$ cat src/rtl/tff_toggle_sched.sv
// Round-robin scheduler granting four requesters a toggle of a shared T-flip-flop bank.
// Define TFF_SCHED_GCNT_EN to add a saturating 16-bit grant counter on port gcnt.
module tff_toggle_sched #(
    parameter int unsigned WIDTH     = 8,
    parameter int unsigned MAX_BURST = 4
) (
    input  logic                 clk,
    input  logic                 reset,
    input  logic [3:0]           req,
    input  logic [4*WIDTH-1:0]   mask,
    output logic [3:0]           gnt,
    output logic [WIDTH-1:0]     Q,
    output logic                 busy
`ifdef TFF_SCHED_GCNT_EN
    ,
    output logic [15:0]          gcnt
`endif
);

    typedef enum logic {
        IDLE,
        OWNED
    } state_t;

    localparam logic [3:0] MAX_CNT = 4'(MAX_BURST);

    state_t           state, state_nxt;
    logic [1:0]       owner, owner_nxt;
    logic [1:0]       ptr, ptr_nxt;
    logic [1:0]       win;
    logic [3:0]       cnt, cnt_nxt;
    logic [3:0]       gnt_nxt;
    logic [WIDTH-1:0] q_nxt;
    logic [WIDTH-1:0] mask_a [4];

    // Lowest offset from start wins; the descending scan lets it overwrite later candidates.
    function automatic logic [1:0] rr_pick(input logic [3:0] r, input logic [1:0] start);
        logic [1:0] pick;
        logic [1:0] idx;
        pick = start;
        for (int unsigned i = 4; i > 0; i--) begin
            idx = start + 2'(i - 1);
            if (r[idx]) pick = idx;
        end
        return pick;
    endfunction

    always_comb begin
        for (int unsigned i = 0; i < 4; i++) mask_a[i] = mask[i*WIDTH +: WIDTH];
    end

    always_comb begin
        state_nxt = state;
        owner_nxt = owner;
        cnt_nxt   = cnt;
        ptr_nxt   = ptr;
        gnt_nxt   = '0;
        q_nxt     = Q;
        win       = '0;
        if (req == '0) begin
            if (state == OWNED) ptr_nxt = owner + 2'd1;
            state_nxt = IDLE;
        end else begin
            if (state == IDLE) begin
                win     = rr_pick(req, ptr);
                cnt_nxt = 4'd1;
            end else if (req[owner] && cnt < MAX_CNT) begin
                win     = owner;
                cnt_nxt = cnt + 4'd1;
            end else begin
                // Searching from owner+1 reaches the owner last, so a lone owner is re-granted.
                win     = rr_pick(req, owner + 2'd1);
                cnt_nxt = 4'd1;
            end
            state_nxt = OWNED;
            owner_nxt = win;
            gnt_nxt   = 4'b0001 << win;
            q_nxt     = Q ^ mask_a[win];
        end
    end

    always_ff @(posedge clk or negedge reset) begin
        if (!reset) begin
            state <= IDLE;
            owner <= '0;
            cnt   <= '0;
            ptr   <= '0;
            gnt   <= '0;
            Q     <= '0;
        end else begin
            state <= state_nxt;
            owner <= owner_nxt;
            cnt   <= cnt_nxt;
            ptr   <= ptr_nxt;
            gnt   <= gnt_nxt;
            Q     <= q_nxt;
        end
    end

    assign busy = (state == OWNED);

`ifdef TFF_SCHED_GCNT_EN
    always_ff @(posedge clk or negedge reset) begin
        if (!reset) begin
            gcnt <= '0;
        end else if (|gnt_nxt && gcnt != 16'hFFFF) begin
            gcnt <= gcnt + 16'd1;
        end
    end
`endif

endmodule

$ cat config.mk
export PLATFORM = asap7
export DESIGN_NAME = tff_toggle_sched
export DESIGN_NICKNAME = d
export VERILOG_FILES = /design/src/rtl/tff_toggle_sched.sv
export SDC_FILE = /design/constraint.sdc
export NUM_CORES = 1
export LEC_CHECK = 0
export BUFFER_PORTS_ARGS = -buffer_cell BUFx3_ASAP7_75t_R
export CORE_MARGIN = 0.5
export CORE_UTILIZATION = 57
export CORNER = WC
export DETAILED_ROUTE_END_ITERATION = 16
export PLACE_DENSITY = 0.95
export RECOVER_POWER = 50
export SYNTH_ARGS = -nofsm -noshare
export SYNTH_HDL_FRONTEND = slang
export SYNTH_SLANG_ARGS = --single-unit
$ cat constraint.sdc
# times in ps, capacitances in fF
create_clock -name clk -period 1310 [get_ports clk]
set_clock_uncertainty 20 [all_clocks]
set_input_delay 196.5 -clock clk [delete_from_list [all_inputs] [get_ports clk]]
set_output_delay 196.5 -clock clk [all_outputs]
set_load 1 [all_outputs]
==> impl_metrics.yaml <==
yosys:
  ys.warnings.count: 1
  synth_cell_types: 28
  ys_ff_latch: 20
  synth.avg_cell_area_sq_um: 0.1278
  netlist_area_sq_um: 23.12
  synth_cells: 181
  synth.yosys.seq_area_share_pct: 32.79
setup_path:
  critical_path.max_stage_delay_ps: 136
  crit_family: "compound AO/OA/AOI/OAI gates"
  start_kind: "input pin"
  crit_top_cell: "AO21x1"
  crit_arrival_ps: 726
  path_cells: "BUFx2 > INVx1 > OR3x1 > AO21x1 > AO21x1 > NAND3x1 > AO21x1 > AO22x2 > XNOR2x1"
  cpMaxStageDelayCell: "NAND3x1"
  worstPathMaxFanout: 20
  setup.worst_path.class: "input pin to register"
  crit_buf_inv: 2
  critPathRequiredTime_ps: 1332
  endpoint_kind: "register"
timing:
  fin_crit_ps: 704.5
  max_freq_ghz: 1.419
  slew_viol_final: 0
  tightest_slew_ps: 210.9
  fin_tns_setup_ps: 0
  setup_violations: 0
  hold_viol_final: 0
  rsz0062_at_grt: "false"
  relSlewSlack_pct: 34.11
  layout_worst_path_cycle_share_pct: 53.78
global_routing:
  grt_pass1_vias: 1756
  grt_pass1_wl_um: 741
  grt_overflow: 0
  track_usage_pct: 11.30
  grt_start_max_net_pins: 21
floorplanning:
  die-height_um: 7.369
  ios: 51
  floorplan.initialDensity_pct: 58.94
  rows: 23
  core_sq_um: 39.23
  fp.dieW_um: 7.369
  dieArea_sq_um: 54.30
finish:
  final_cell_area_sq_um: 28.56
  antenna_cells: 0
  nets: 279
  layout-drive-gt1-share_pct: 36.25
  areaGrowthSynthToFinish_pct: 23.52
routing:
  vias: 1840
  routed_wl_um: 444
  viasPerCell: 6.434
  drc: 0
  postRouteAntennaNets: 0
  dr.first_iter.drc_count: 37
  wl_per_cell_um: 1.552
  first_pass_iters: 2
power_and_ir_drop:
  ir_worst_vdd_mv: 1.376
  p_leak_nw: 270.7
  powerDensity_nw_per_um2: 3979
  finalPower_uw: 113.7
placement:
  gp_congestion: 0.5142
  placed_cell_area_sq_um: 28.33
  io_buffers: 50
  detailed_place_hpwl_um: 352.7
cts:
  cts_max_level: 1
  insertion_delay_ps: 70
  clock-root-buffer: "BUFx2"
  clock_sinks: 20
  cts_resized: 0
  cts.reportedPaths.clkPinSlew_ps: 56
  hold_buffers: 0
  cts_tree: "built"
  cts_buffer_depth: 2
  postCtsSetupRepairBufs: 0
  cts_made_buffers: 3
flow_run:
  cap_violations: 0
worst_hold_path:
  worstHoldPathType: "register to register"
outcome:
  status: "finished, final reports clean"
## path summary, 6_finish.rpt
check	to	from	cells past startpoint	slack, ps
setup / recovery	Q[3]	req[1]	9	606
max in group asynchronous	ptr[1]	reset	1	1115
min in group asynchronous	Q[5]	reset	1	113
setup reg to reg	Q[3]	ptr[0]	8	620
hold / removal	Q[3]	Q[3]	1	64
hold reg to reg	Q[3]	Q[3]	1	64
## stage by stage
| stage | util, % | instances | worst slack [ps] | hold slack [ps] |
|---|---|---|---|---|
| detailed placement | 72.20 | 282 | 531.4 | 66.30 |
| finish | 72.80 | 286 | 605.5 | 63.72 |
| global placement | 72.20 | 282 | 541.5 | 65.67 |
| CTS | 72.95 | 286 | 615.1 | 64.84 |
| global route | 72.80 | 286 | 587.1 | 67.22 |
| floorplan | - | 200 | 668.7 | 63.15 |
## cell usage in the layout, fill, tap and decap left out, types with 2 or more instances in the layout
cell          n
BUFx3        46
AO21x1       27
INVx1        25
DFFASRHQNx1  20
TIEHIx1      20
AND4x1       18
AND2x2       10
AO22x2        8
XNOR2x1       8
OR3x1         7
BUFx2         7
NOR2x1        6
OR4x1         5
NAND2x1       5
OA211x2       5
OA21x2        4
AOI21x1       3
NAND3x1       2
OAI21x1       2
OR2x2         2
AO211x2       2
AO221x1       2
AND3x1        2
## area by class of cell
cell class	count	area, sq um
well taps	46	1.341
clock inverters	1	0.07290
inverters	26	1.152
repair buffers	50	4.316
flip-flops and latches	20	7.582
clock buffers	3	0.2187
multi-input cells	120	13.01
tie cells	20	0.8748
fillers	215	10.67
## registers in the layout, summed over array words and instances, names as in the netlist
signal and count:
Q 8, gnt 4, cnt 3, owner 2, ptr 2, busy 1
## worst register-to-register path, delay by kind of cell (launching register included)
family                 cells  stage delay [ps]
buffers and inverters      1               54
flip-flops                 1              132
XOR/XNOR                   1               32
AND/OR/NAND/NOR            2              192
AO/OA/AOI/OAI              4              233
## metal layers
layer  wire, um  up-vias  share of wire, %  global-route usage, %
M1            -      722                 -                      -
M2          144      948                32                  24.04
M3          231      132                52                  24.36
M4           46       38                10                  2.341
M5           22        0               5.0                  4.363
M6            0        0                 0                      0
M7            0        -                 0                      0
## cell usage after synthesis
master	count	area share (%)
BUFx2	6	1.9
AND3x1	2	0.76
AO32x1	1	0.50
NAND3x1	2	1.4
OA21x2	4	1.8
BUFx4f	1	0.50
AO221x1	2	1.3
AOI21x1	3	1.5
OA211x2	5	2.5
NAND2x1	5	1.9
AO211x2	2	2.0
DFFASRHQNx1	20	33
BUFx6f	3	1.9
XOR2x2	1	0.69
OR3x1	7	2.6
AND4x1	18	7.9
OAI21x1	2	1.0
XNOR2x1	8	6.1
TIEHIx1	1	0.19
AO22x2	8	5.0
AND2x2	10	3.8
BUFx3	4	1.5
OR4x1	5	2.2
OR2x2	2	0.76
AO21x1	27	10
NOR2x1	6	2.3
INVx1	25	4.7
INVx2	1	0.25
## cell families after synthesis
kind of cell	share of synthesized area, %
compound gates	25.85
xor+xnor	6.747
buf+inv	10.78
flops	32.79
other cells	0.1892
simple gates	23.64
## where the power goes
| group | leakage (nW) | switching [mW] | internal (mW) | total [mW] |
|---|---|---|---|---|
| combinational | 218 | 0.0325 | 0.0427 | 0.0755 |
| clock | 3.89 | 0.00454 | 0.00212 | 0.00667 |
| sequential | 48.8 | 0.00711 | 0.0244 | 0.0315 |
| total | 271 | 0.0442 | 0.0692 | 0.114 |
Power figures use the tool's default switching activity.
